### src/rtl/muldiv_unit.sv
// ---------------------------------------------------------------------------
// muldiv_unit
//   Multi-cycle signed multiply / divide unit for the EX stage. Operands are
//   converted to magnitudes and processed one bit per cycle (shift-add for
//   multiply, restoring division for divide). A final cycle restores the
//   signs, and the 64-bit result is written to hi/lo.
//
// Ports
//   clk      in   rising-edge clock
//   reset    in   asynchronous active-high reset
//   start    in   operation request, sampled only when idle
//   op       in   0 = signed multiply, 1 = signed divide
//   a        in   multiplicand / dividend (signed)
//   b        in   multiplier / divisor (signed)
//   busy     out  operation in progress (through the done cycle)
//   done     out  one-cycle pulse when hi/lo are updated
//   divzero  out  divide had b = 0; valid with done, cleared on next start
//   hi       out  product[63:32] or remainder
//   lo       out  product[31:0] or quotient
// ---------------------------------------------------------------------------
module muldiv_unit #(
    parameter int WIDTH = 32
) (
    input  logic             clk,
    input  logic             reset,
    input  logic             start,
    input  logic             op,
    input  logic [WIDTH-1:0] a,
    input  logic [WIDTH-1:0] b,
    output logic             busy,
    output logic             done,
    output logic             divzero,
    output logic [WIDTH-1:0] hi,
    output logic [WIDTH-1:0] lo
);

    localparam int CW = $clog2(WIDTH);
    localparam logic [CW-1:0] LAST = CW'(WIDTH - 1);

    typedef enum logic [1:0] {IDLE, RUN, FIX, DONE} state_t;

    state_t             state;
    logic [CW-1:0]      cnt;
    logic               dz_r;

    logic [WIDTH-1:0]   ma;
    logic [WIDTH-1:0]   mb;
    logic               sa;
    logic               sb;
    logic               op_r;
    logic [2*WIDTH-1:0] acc;
    logic [WIDTH-1:0]   res_hi;
    logic [WIDTH-1:0]   res_lo;

    // Conditional two's-complement negate; -2^31 maps to itself, which is
    // exactly the unsigned magnitude 0x80000000 we want for that operand.
    function automatic logic [WIDTH-1:0] cneg(input logic [WIDTH-1:0] x,
                                              input logic n);
        return n ? -x : x;
    endfunction

    function automatic logic [2*WIDTH-1:0] cneg2(input logic [2*WIDTH-1:0] x,
                                                 input logic n);
        return n ? -x : x;
    endfunction

    // One shift-add step. The low half starts as the multiplier and is shifted
    // out LSB first while product bits shift in from the top.
    function automatic logic [2*WIDTH-1:0] mul_step(input logic [2*WIDTH-1:0] acc_in,
                                                    input logic [WIDTH-1:0]   mcand);
        logic [WIDTH:0] sum;
        sum = {1'b0, acc_in[2*WIDTH-1:WIDTH]} + (acc_in[0] ? {1'b0, mcand} : '0);
        return {sum, acc_in[WIDTH-1:1]};
    endfunction

    // One restoring-division step on {remainder, dividend/quotient}. The
    // shifted remainder needs WIDTH+1 bits because the divisor may be 2^31.
    function automatic logic [2*WIDTH-1:0] div_step(input logic [2*WIDTH-1:0] acc_in,
                                                    input logic [WIDTH-1:0]   dvsr);
        logic [WIDTH:0]   rem_sh;
        logic [WIDTH+1:0] diff;
        rem_sh = acc_in[2*WIDTH-1:WIDTH-1];
        diff   = {1'b0, rem_sh} - {2'b00, dvsr};
        if (!diff[WIDTH+1])
            return {diff[WIDTH-1:0], acc_in[WIDTH-2:0], 1'b1};
        else
            return {rem_sh[WIDTH-1:0], acc_in[WIDTH-2:0], 1'b0};
    endfunction

    // Control and output registers
    always_ff @(posedge clk or posedge reset) begin
        if (reset) begin
            state   <= IDLE;
            cnt     <= '0;
            dz_r    <= 1'b0;
            busy    <= 1'b0;
            done    <= 1'b0;
            divzero <= 1'b0;
            hi      <= '0;
            lo      <= '0;
        end else begin
            case (state)
                IDLE: begin
                    done <= 1'b0;
                    if (start) begin
                        cnt     <= '0;
                        divzero <= 1'b0;
                        if (op && b == '0) begin
                            // No iterations needed; busy is raised only
                            // for the done cycle.
                            dz_r  <= 1'b1;
                            busy  <= 1'b0;
                            state <= DONE;
                        end else begin
                            dz_r  <= 1'b0;
                            busy  <= 1'b1;
                            state <= RUN;
                        end
                    end else begin
                        busy <= 1'b0;
                    end
                end
                RUN: begin
                    cnt <= cnt + CW'(1);
                    if (cnt == LAST)
                        state <= FIX;
                end
                FIX: begin
                    state <= DONE;
                end
                DONE: begin
                    hi      <= res_hi;
                    lo      <= res_lo;
                    done    <= 1'b1;
                    busy    <= 1'b1;
                    divzero <= dz_r;
                    state   <= IDLE;
                end
                default: state <= IDLE;
            endcase
        end
    end

    // Datapath registers
    always_ff @(posedge clk) begin
        case (state)
            IDLE: begin
                if (start) begin
                    ma   <= cneg(a, a[WIDTH-1]);
                    mb   <= cneg(b, b[WIDTH-1]);
                    sa   <= a[WIDTH-1];
                    sb   <= b[WIDTH-1];
                    op_r <= op;
                    acc  <= op ? {{WIDTH{1'b0}}, cneg(a, a[WIDTH-1])}
                               : {{WIDTH{1'b0}}, cneg(b, b[WIDTH-1])};
                    if (op && b == '0) begin
                        res_hi <= a;
                        res_lo <= '1;
                    end
                end
            end
            RUN: begin
                acc <= op_r ? div_step(acc, mb) : mul_step(acc, ma);
            end
            FIX: begin
                // Truncating division: quotient sign = sa^sb, remainder
                // follows the dividend.
                if (op_r) begin
                    res_lo <= cneg(acc[WIDTH-1:0], sa ^ sb);
                    res_hi <= cneg(acc[2*WIDTH-1:WIDTH], sa);
                end else begin
                    {res_hi, res_lo} <= cneg2(acc, sa ^ sb);
                end
            end
            default: ;
        endcase
    end

endmodule
### config.mk
export PLATFORM = ihp-sg13g2
export DESIGN_NAME = muldiv_unit
export DESIGN_NICKNAME = d
export VERILOG_FILES = /design/src/rtl/muldiv_unit.sv
export SDC_FILE = /design/constraint.sdc
export NUM_CORES = 1
export LEC_CHECK = 0
export ABC_CLOCK_PERIOD_IN_PS = 4030
export BUFFER_PORTS_ARGS = -buffer_cell sg13g2_buf_2
export CORE_ASPECT_RATIO = 1.4
export CORE_MARGIN = 22
export CORE_UTILIZATION = 40
export DETAILED_ROUTE_END_ITERATION = 8
export PLACE_DENSITY_LB_ADDON = 0.2
export SLEW_MARGIN = 10
export SYNTH_ARGS = -nofsm -noshare
export SYNTH_HDL_FRONTEND = slang
export SYNTH_SLANG_ARGS = --single-unit
### constraint.sdc
create_clock -name clk -period 4.03 [get_ports clk]
set_input_delay 0 -clock clk [delete_from_list [all_inputs] [get_ports clk]]
set_output_delay 0 -clock clk [all_outputs]
set_load 0.01 [all_outputs]
==> results.md, run 1 <==
- DR vias: around 18000
- Minimum clock period: 3.41 ns
- Hold Path Origin: b[3]
- Cts-stage hold buffer count: 21
- Row count: a little over 90
- Aggregate global-route resource usage: 0.0966
- Synthesized area per cell: 13.9 µm²
- Predominant post-synthesis flop cell: dfrbpq_1
- Ratio of cells with drive above 1 in the final layout: 0.0699
- Critical path startpoint category: input port
- Total number of tap cells: 0
- Final instance area: just under 40000 µm²
- Final setup TNS: 0 ns
- Commonest non-fill, non-tap cell in the layout: o21ai_1
- Starting density of the core: 0.405
- Total global routing overflow: 0
- Number of design rule violations left after detail routing: 0
- Register clock-pin slew on the reported worst setup and hold paths: roughly 0.02 ns
- Capture point of the worst reg-to-reg path: acc[61]$_SDFFCE_PN0P_
- Peak supply drop: ~6600 µV
- FMAX: 0.293 GHz
- Length of routed Metal4 wiring: 5240 µm
- DR WL Metal3: 37300 µm
- Area after DPL: 36100 µm²
- Area Growth Syn to Fin: 12.2%
- Power after layout: 14.4 mW
- Post-route fraction of the period consumed by the critical path: 0.847
- Data required time of the worst path: 4.17 ns
- Per-cell via count in the routed design: between 6 and 7
- Beginning of the critical path: b[0]
- Hold Crit Depth: 3
- Antenna violations before repair: 2
- Capture endpoint of the worst hold path: mb[3]$_DFFE_PP_
- Syn. warnings: 1
- Drt pass-1 iters: 5
- Global placement routability congestion: approximately 0.5
- Antenna violation net count after detailed routing: 0
- Post-synthesis instance area: 34500 µm²
- Average wire length per cell after detail routing: between 30 and 40 µm
- Final Slew Violations: 0
- Leakage: 3090 nW
- Post-synthesis instance total: 2475
- Standard cell core area: roughly 85000 µm²
- Post-CTS Setup Inserts: 0
- Global-route wire length before repair: about 130000 µm
- Fin Clk Skew: 0.0115 ns
- Worst Reg-to-Reg Cells: 14
- Inserted Clock Buffers: 43
- Startpoint of the worst-slack reg-to-reg timing path: acc[33]$_SDFFCE_PN0P_
- Sequential share of the synthesized area: 0.384
- Violation count after the first detailed-routing iteration: 1281
- Pin count of the biggest net entering global routing: 9
- Final #Nets: between 2000 and 3000
- Register bit count reported by yosys: 270
- Clk Latency, worst-skew pair: around 0.28 ns
- Start-to-end type of the worst setup path: input port to register
- Number of cells upsized or downsized after cts: 0
- Final hold violation count: 0
- Clock tree sinks: 270
- CTS tree: built
- Vias in the first global route: 16751
- # diodes: 0
- Outcome: finished clean
- Number of max-capacitance violations reported: 0
- Htree depth: 3
- Data arrival time of the critical path: ~3.6 ns
- Pins over their fanout limit: 0
- Largest buffer count on any clock path: 3
- Reg2reg setup slack: 0.86 ns
- Most used cells in the layout excluding fill and tap cells: o21ai_1, nand2_1, dfrbpq_1, buf_1, tiehi
- Relative max-transition margin: 0.747
- IO buf count: around 130
- Total die area: roughly 110000 µm²
- Post-detailed-routing wire length: around 86000 µm
- Ports placed on the boundary: roughly 140
- Overall die width: approximately 290 µm
- Unrepaired setup endpoints after global routing: no
- Slew of the pin with the lowest slew margin: 0.633 ns
- Largest fanout on the critical path: 8
- Areal power density over the cells: about 370 nW/µm²
- Endpoint class of the critical path: register
- Number of failing setup endpoints in the final timing report: 0
- Vertical extent of the die: roughly 390 µm
- Synth unique cells: 34
- Clock root buffer master: buf_16
- HP Class: input port to register
- Sum of net half-perimeters after detailed placement: 71000 µm
- WL Metal2: between 40000 and 50000 µm
## worst max-delay path, stage by stage
cell and delay (ns):
dlygate4sd3_1 0.36, buf_2 0.11, nor4_2 0.18, nand4_1 0.23, nor4_2 0.28, nand3b_1 0.37, or3_1 0.27, or3_1 0.19
or4_1 0.18, or2_1 0.16, nor3_2 0.25, a21oi_1 0.34, buf_1 0.21, buf_1 0.17, buf_1 0.15, o21ai_1 0.11
## Yosys cell counts, types with 52 or more instances
| cell | instances | area [µm²] |
|---|---|---|
| nor3_1 | 52 | 472 |
| inv_1 | 119 | 648 |
| nand2_1 | 301 | 2180 |
| mux2_1 | 81 | 1470 |
| nor2_1 | 175 | 1270 |
| o21ai_1 | 326 | 2960 |
| a22oi_1 | 92 | 998 |
| xnor2_1 | 162 | 2350 |
| xor2_1 | 80 | 1160 |
| dfrbpq_1 | 270 | 13200 |
| a21oi_1 | 132 | 1200 |
| buf_1 | 268 | 1950 |
## through the flow
stage          utilization  std cells  setup WS (ns)  hold WS, ns
5_1_grt              0.454       2763          0.420      0.00380
4_1_cts              0.454       2763          0.690      0.00135
3_5_place_dp         0.424       2692          0.744        0.221
2_1_floorplan            -       2669           1.77        0.113
3_3_place_gp         0.424       2692          0.830        0.214
6_report             0.454       2763          0.618       0.0377
## sequential cells by signal, summed over array words and instances, names as in the netlist
name	count
divzero	1
lo	32
hi	32
done	1
sb	1
dz_r	1
res_hi	32
mb	32
busy	1
cnt	5
ma	32
state	2
acc	64
op_r	1
res_lo	32
sa	1
## power by group
part	internal (mW)	switching, mW
clock network	1.77	0.894
registers	5.02	0.685
logic	2.49	3.58
## worst max-delay path by stage
| stage | end | slack (ns) | depth (start not counted) |
|---|---|---|---|
| after floorplan | acc[61]$_SDFFCE_PN0P_ | 1.77 | 18 |
| after global placement | acc[31]$_DFFE_PP_ | 0.83 | 14 |
| after detailed placement | res_hi[7]$_DFFE_PP_ | 0.74 | 15 |
| after CTS | res_lo[1]$_SDFFCE_PN1P_ | 0.69 | 16 |
| after global routing | res_lo[1]$_SDFFCE_PN1P_ | 0.42 | 16 |
| final | res_hi[7]$_DFFE_PP_ | 0.62 | 16 |
## per-layer routing
metal	share of wire	vias to the layer above	GRT usage
Metal3	0.44	616	0.151
Metal1	-	8849	-
Metal2	0.50	8089	0.240
Metal5	0.00078	-	0
Metal4	0.061	13	0.00411
## final cells by class
class / count / area (µm²)
clock buffers: 49 / 2220
clock inverters: 1 / 7.26
fillers: 5260 / 46500
inverters: 119 / 648
multi-input cells: 1768 / 18100
flip-flops and latches: 270 / 13200
tie cells: 195 / 1420
repair buffers: 361 / 3060
## logic make-up (layout without fill, tap and decap cells)
logic type / Yosys count / count (layout) / share of synthesized area
xor gates and xnor gates: 242 / 242 / 0.102
and+or+nand+nor: 828 / 828 / 0.203
AOI/OAI and AO/OA: 617 / 617 / 0.177
DFF: 270 / 270 / 0.384
muxes: 81 / 81 / 0.0426
buffers and inverters: 436 / 530 / 0.0915
other: 1 / 195 / 0.000211
(Power assumes the default switching activity.)
==> inputs of run 2 (changes only) <==
ABC_AREA = 1   (was default)
ABC_CLOCK_PERIOD_IN_PS = 3340   (was 4030)
clock period = 3.34 ns   (was 4.03 ns; I/O delays follow)
==> results.md, run 2 <==
- Endpoint class of the critical path: register
- Non-Filler Instances: 3216 (+16%)
- Vias in the first global route: 17634 (+5.3%)
- Register clock-pin slew on the reported worst setup and hold paths: 0.02 ns (about the same)
- Average wire length per cell after detail routing: 26.7 µm (-14%)
- DR WL Metal3: 37200 µm (-0.29%)
- Commonest non-fill, non-tap cell in the layout: buf_1
- Post-synthesis instance area: 32800 µm² (-4.9%)
- Final Slew Violations: 0 (unchanged)
- Length of routed Metal4 wiring: 6000 µm (+15%)
- Top cell type's share of synthesized area: 0.403 (+0.0197)
- Data arrival time of the critical path: 3.73 ns (+0.18 ns)
- Sequential share of the synthesized area: 0.403 (+0.0197)
- Power after layout: 19.8 mW (+37%)
- Capture point of the worst reg-to-reg path: res_hi[31]$_DFFE_PP_
- Vertical extent of the die: 383 µm (-2.2%)
- Violated checks: setup timing
- DR vias: 18352 (+4.5%)
- Peak supply drop: 11700 µV (+77%)
- Hold Path Origin: b[19]
- Post-synthesis instance total: 2409 (-2.7%)
- Clock root buffer master: buf_16
- Hold Crit Depth: 3 (unchanged)
- Data required time of the worst path: 3.48 ns (-0.69 ns)
- Global-route wire length before repair: 126000 µm (about the same)
- Slowest cell on the critical path: or2_2
- Predominant post-synthesis flop cell: dfrbpq_1
- Area of the multi-input gates: 16000 µm² (-12%)
- Critical path's largest stage delay: 0.17 ns (-0.20 ns)
- Final-layout worst hold slack: 0.0357 ns (-0.00193 ns)
- Startpoint of the worst-slack reg-to-reg timing path: acc[0]$_DFFE_PP_
- # diodes: 0 (unchanged)
- Filler Cells Inserted: 4903 (-6.8%)
- Global placement routability congestion: 0.511 (-0.82%)
- Row count: 89 (-2.2%)
- Most used cells in the layout excluding fill and tap cells: buf_1, nand2_1, dfrbpq_1, o21ai_1, nor2_1
- Largest buffer count on any clock path: 3 (unchanged)
- Area Growth Syn to Fin: 26.9%
- Number of failing setup endpoints in the final timing report: 70 (+70)
- Syn. warnings: 1 (unchanged)
- Antenna violation net count after detailed routing: 0 (unchanged)
- Total die area: 109000 µm² (-4.2%)
- Worst Reg-to-Reg Cells: 38 (+24)
- Synthesized area per cell: 13.6 µm² (-2.3%)
- Count of placed standard cells including taps: 2936 (+9.1%)
- Standard cell core area: 81200 µm² (-4.7%)
- Number of max-capacitance violations reported: 0 (unchanged)
- Ratio of cells with drive above 1 in the final layout: 0.150 (+0.0797)
- Reg2reg setup slack: -0.16 ns (-1.02 ns)
- Synth area leader: dfrbpq_1
- Final core area utilization: 0.512 (+0.0584)
- Antenna violations before repair: 0 (-2)
- Start-to-end type of the worst setup path: input port to register
- Flip-flop count of the largest register, all copies and words added: 64 (unchanged)
- Leading cell types by count after synthesis: nand2_1, dfrbpq_1, o21ai_1
- FMAX: 0.278 GHz
- Most used standard cell by instance count after synthesis: nand2_1
- Starting density of the core: 0.404 (-0.000922)
- Overall die width: 286 µm (-2.1%)
- Leakage: 2700 nW (-12%)
- Relative max-transition margin: 0.838 (+0.0903)
- Aggregate global-route resource usage: 0.101 (+0.00386)
- Pins over their fanout limit: 0 (unchanged)
- Flip-flop and latch area: 13200 µm² (about the same)
- Htree depth: 3 (unchanged)
- Number of design rule violations left after detail routing: 0 (unchanged)
- HP Class: input port to register
- Clk Latency, worst-skew pair: 0.27 ns (about the same)
- Final setup slack of the worst path: -0.255 ns (-0.873 ns)
- Final setup TNS: -13.02 ns (-13.02 ns)
- Largest fanout on the critical path: 8 (unchanged)
- Final #Nets: 3279 (+16%)
- Final hold violation count: 0 (unchanged)
- Register bit count reported by yosys: 270 (unchanged)
- Total global routing overflow: 0 (unchanged)
- Post-route fraction of the period consumed by the critical path: 1.08
- Sum of net half-perimeters after detailed placement: 67900 µm (-4.4%)
- Outcome: finished, violations left
- Ports placed on the boundary: 135 (unchanged)
- Capture endpoint of the worst hold path: mb[19]$_DFFE_PP_
- Post-detailed-routing wire length: 85900 µm (+0.41%)
- Critical path startpoint category: input port
- Slew of the pin with the lowest slew margin: 0.407 ns (-0.227 ns)
- WL Metal2: 42700 µm (-0.70%)
- Unrepaired setup endpoints after global routing: yes
- CTS tree: built
- Pin count of the biggest net entering global routing: 9 (unchanged)
- Clock tree sinks: 270 (unchanged)
- Violation count after the first detailed-routing iteration: 1088 (-15%)
- Top reg by flops: acc
- Per-cell via count in the routed design: 5.71 (-10%)
- Inserted Clock Buffers: 43 (unchanged)
- Drt pass-1 iters: 5 (unchanged)
- Minimum clock period: 3.59 ns
- Synth unique cells: 40 (+18%)
- Most common cell type on the critical path: nor2_2
- Top cells by area in the synthesized netlist: dfrbpq_1, nand2_1, o21ai_1
- IO buf count: 134 (unchanged)
- Areal power density over the cells: 477 nW/µm² (+28%)
- Fin Clk Skew: 0.00977 ns (-0.00173 ns)
- Total number of tap cells: 0 (unchanged)
## run 2: cell types whose count changed after synthesis, sizes merged, moves of 35 or more
cell,delta
xnor2,-48
a221oi,-35
nor2,+72
mux2,-80
and2,-38
nand3,+58
inv,+149
o21ai,-72
nand2,+129
a21oi,+109
xor2,-58
buf,-142
## run 2: kinds of logic after synthesis
logic type / Yosys count / synth area share
xor gates and xnor gates: 136 / 0.0602
and+or+nand+nor: 957 / 0.238
DFF: 270 / 0.403
other: 1 / 0.000221
buffers and inverters: 443 / 0.124
muxes: 1 / 0.000553
AOI/OAI and AO/OA: 601 / 0.174
## run 2: report_power, final
part,total [mW],switching (mW),internal (mW)
registers,7.26,0.703,6.56
logic,9.37,5.46,3.91
clock network,3.20,1.06,2.13
total,19.8,7.23,12.6
## run 2: worst max-delay path by stage
stage                           from              endpoint  depth (start not counted)
finish                          b[2]   res_hi[4]$_DFFE_PP_                         43
CTS                 acc[0]$_DFFE_PP_  res_hi[31]$_DFFE_PP_                         38
global route                    b[2]   res_hi[4]$_DFFE_PP_                         43
detailed placement              b[1]  res_hi[16]$_DFFE_PP_                         43
global placement                b[1]  res_hi[11]$_DFFE_PP_                         42
floorplan           acc[0]$_DFFE_PP_  res_hi[31]$_DFFE_PP_                         38
## run 2: timing repair
item / CTS / global route
gates resized for setup: 34 / 185
hold buffers: 23 / 0
endpoints found under the hold margin: 24 / 0
endpoints found under the setup margin: 85 / 122
pin swaps: 11 / 77
setup buffers: 180 / 89
## run 2: layout make-up
cell class / count / area share
Multi-Input combinational cell: 1695 / 0.384
Sequential cell: 270 / 0.318
Timing Repair Buffer: 738 / 0.169
Clock buffer: 49 / 0.0534
Inverter: 268 / 0.0408
Tie cell: 195 / 0.0340
Clock inverter: 1 / 0.000174
## run 2: per-layer routing
| layer | vias up | part of all wire | global-route usage |
|---|---|---|---|
| Metal1 | 9459 | - | - |
| Metal2 | 8218 | 0.50 | 0.247 |
| Metal3 | 667 | 0.43 | 0.156 |
| Metal4 | 8 | 0.070 | 0.00838 |
| Metal5 | - | 0.00071 | 0 |
## run 2: per-stage QoR
step	setup slack (ns)	cell area [µm²]
floorplan	0.119	34200
global placement	-0.218	36000
detailed placement	-0.467	36000
CTS	-0.157	40100
global route	-0.519	41600
finish	-0.255	41600
## run 2: worst max-delay path: cells and delay by family
kind / cells / cell delay, ns
buf+inv: 15 / 1.01
simple gates: 25 / 2.57
compound gates: 3 / 0.18
==> inputs of run 3 (changes only) <==
CORE_ASPECT_RATIO = 2   (was 1.4)
CORE_MARGIN = 25   (was 22)
==> results.md, run 3 (synthesized netlist as in run 2, its figures left out) <==
- Commonest non-fill, non-tap cell in the layout: buf_1
- Aggregate global-route resource usage: 0.0982 (-0.00235)
- Top reg by flops: acc
- Post-route fraction of the period consumed by the critical path: 1.10 (+0.0249)
- Fin Clk Skew: 0.00969 ns (-0.0000801 ns)
- Critical path startpoint category: register
- Largest fanout on the critical path: 4 (-4)
- Switching Fraction: 0.369 (+0.00436)
- Minimum clock period: 3.68 ns (+0.0832 ns)
- Average wire length per cell after detail routing: 27.8 µm (+4.2%)
- Final setup slack of the worst path: -0.338 ns (-0.0832 ns)
- Flip-flop count of the largest register, all copies and words added: 64 (unchanged)
- P_sw: 7.43 mW (+2.8%)
- CTS tree: built
- Critical path's largest stage delay: 0.20 ns (+0.03 ns)
- Global placement routability congestion: 0.528 (+3.2%)
- Sum of net half-perimeters after detailed placement: 71300 µm (+5.1%)
- Clock tree sinks: 270 (unchanged)
- Clock network fraction of total power: 0.159 (-0.002)
- Vias in the first global route: 17452 (-1.0%)
- Vertical extent of the die: 455 µm (+19%)
- HP Class: input port to register
- Standard cell core area: 80800 µm² (-0.55%)
- Clk Latency, worst-skew pair: 0.28 ns (about the same)
- Cell-internal power: 12.7 mW (+0.84%)
- Area Growth Syn to Fin: 27.1%
- Overall die width: 252 µm (-12%)
- Htree depth: 3 (unchanged)
- Comb pwr share: 0.480 (+0.008)
- Pins over their fanout limit: 0 (unchanged)
- Final hold violation count: 0 (unchanged)
- Slew of the pin with the lowest slew margin: 0.682 ns (+0.275 ns)
- Most used cells in the layout excluding fill and tap cells: buf_1, nand2_1, dfrbpq_1, o21ai_1, nor2_1
- Total global routing overflow: 0 (unchanged)
- Violated checks: setup timing
- Largest buffer count on any clock path: 3 (unchanged)
- Post-detailed-routing wire length: 90900 µm (+5.8%)
- Unrepaired setup endpoints after global routing: yes
- Final core area utilization: 0.516 (+0.00381)
- Leakage: 2680 nW (-0.84%)
- Starting density of the core: 0.406 (+0.00224)
- Ratio of cells with drive above 1 in the final layout: 0.142 (-0.00780)
- Clock root buffer master: buf_16
- Relative max-transition margin: 0.728 (-0.110)
- Antenna violations before repair: 0 (unchanged)
- Row count: 106 (+19%)
- Register clock-pin slew on the reported worst setup and hold paths: 0.03 ns (about the same)
- Per-cell via count in the routed design: 5.95 (+4.3%)
- Outcome: finished, violations left
- Slowest cell on the critical path: o21ai_1
- Final Slew Violations: 0 (unchanged)
- Areal power density over the cells: 483 nW/µm² (+1.4%)
- Number of max-capacitance violations reported: 0 (unchanged)
- Total number of tap cells: 0 (unchanged)
- Number of design rule violations left after detail routing: 0 (unchanged)
- Endpoint class of the critical path: register
- Power after layout: 20.1 mW (+1.5%)
- Global-route wire length before repair: 130000 µm (+2.7%)
- Drt pass-1 iters: 5 (unchanged)
- Number of failing setup endpoints in the final timing report: 39 (-44%)
- Inserted Clock Buffers: 43 (unchanged)
- DR vias: 19446 (+6.0%)
- Total die area: 115000 µm² (+4.9%)
- Violation count after the first detailed-routing iteration: 1614 (+48%)
- Ports placed on the boundary: 135 (unchanged)
- IO buf count: 134 (unchanged)
- Power share of the sequential group: 0.361 (-0.005)
- Data arrival time of the critical path: 3.82 ns (+0.09 ns)
- FMAX: 0.272 GHz (-2.3%)
- Start-to-end type of the worst setup path: register to register
- Peak supply drop: 10800 µV (-7.2%)
- # diodes: 0 (unchanged)
- Antenna violation net count after detailed routing: 0 (unchanged)
- Pin count of the biggest net entering global routing: 9 (unchanged)
- Final #Nets: 3329 (+1.5%)
- Data required time of the worst path: 3.48 ns (about the same)
## run 3: final cells by class
cell class | count | area (µm²)
inverter | 268 | 1690
fill | 4791 | 39100
multi-input combinational | 1695 | 15900
clock inverter | 1 | 7.26
clock buffer | 49 | 2220
timing repair buffer | 788 | 7200
sequential | 270 | 13200
tie | 195 | 1420
## run 3: power by group through the flow
stage | logic, mW | clock network [mW] | registers (mW)
after floorplan | 6.01 | 0 | 7.04
after global placement | 8.04 | 0 | 7.26
after detailed placement | 8.15 | 0 | 7.29
after CTS | 8.43 | 3.23 | 7.26
after global routing | 10.7 | 3.35 | 7.39
final | 9.66 | 3.21 | 7.27
## run 3: timing repair
item / CTS / global route
hold endpoints to repair: 35 / 1
gates resized for setup: 24 / 163
setup endpoints to repair: 37 / 110
hold buffers: 34 / 1
pin swaps: 1 / 63
setup buffers: 78 / 200
## run 3: final timing paths
| check | end | startpoint | cells past startpoint | slack, ns |
|---|---|---|---|---|
| worst max register to register | res_hi[21]$_DFFE_PP_ | acc[0]$_DFFE_PP_ | 37 | -0.34 |
| worst min register to register | hi[9]$_DFFE_PP0P_ | hi[9]$_DFFE_PP0P_ | 2 | 0.28 |
| min in group asynchronous | hi[13]$_DFFE_PP0P_ | reset | 2 | 0.16 |
| worst min-delay path | mb[21]$_DFFE_PP_ | b[21] | 3 | 0.04 |
| worst max-delay path | res_hi[21]$_DFFE_PP_ | acc[0]$_DFFE_PP_ | 37 | -0.34 |
| max in group asynchronous | lo[6]$_DFFE_PP0P_ | reset | 5 | 2.42 |
## run 3: critical path: cells and delay by family, from the launching register on
family	cells	cell delay, ns
flops	1	0.19
xor+xnor	1	0.09
compound gates	4	0.43
buf+inv	6	0.48
simple gates	26	2.33
## run 3: metal layers
metal   global-route usage  part of all wire  up-vias  wire [µm]
Metal1                   -                 -     9565          -
Metal2               0.264              0.53     8913      48300
Metal3               0.133              0.38      964      34400
Metal4              0.0101             0.089        4       8130
Metal5                   0          0.000033        -          3
## run 3: stage by stage
step / setup slack, ns / cell area, µm² / cells / hold slack [ns] / setup TNS, ns
2_1_floorplan: 0.119 / 34200 / 2603 / 0.0809 / 0
3_3_place_gp: -0.225 / 36100 / 2954 / 0.186 / -8.99
3_5_place_dp: -0.385 / 36100 / 2954 / 0.197 / -20.51
4_1_cts: -0.00187 / 39600 / 3115 / 0.00353 / -0.00187
5_1_grt: -0.644 / 41700 / 3266 / 0.00375 / -27.90
6_report: -0.338 / 41700 / 3266 / 0.0430 / -6.75
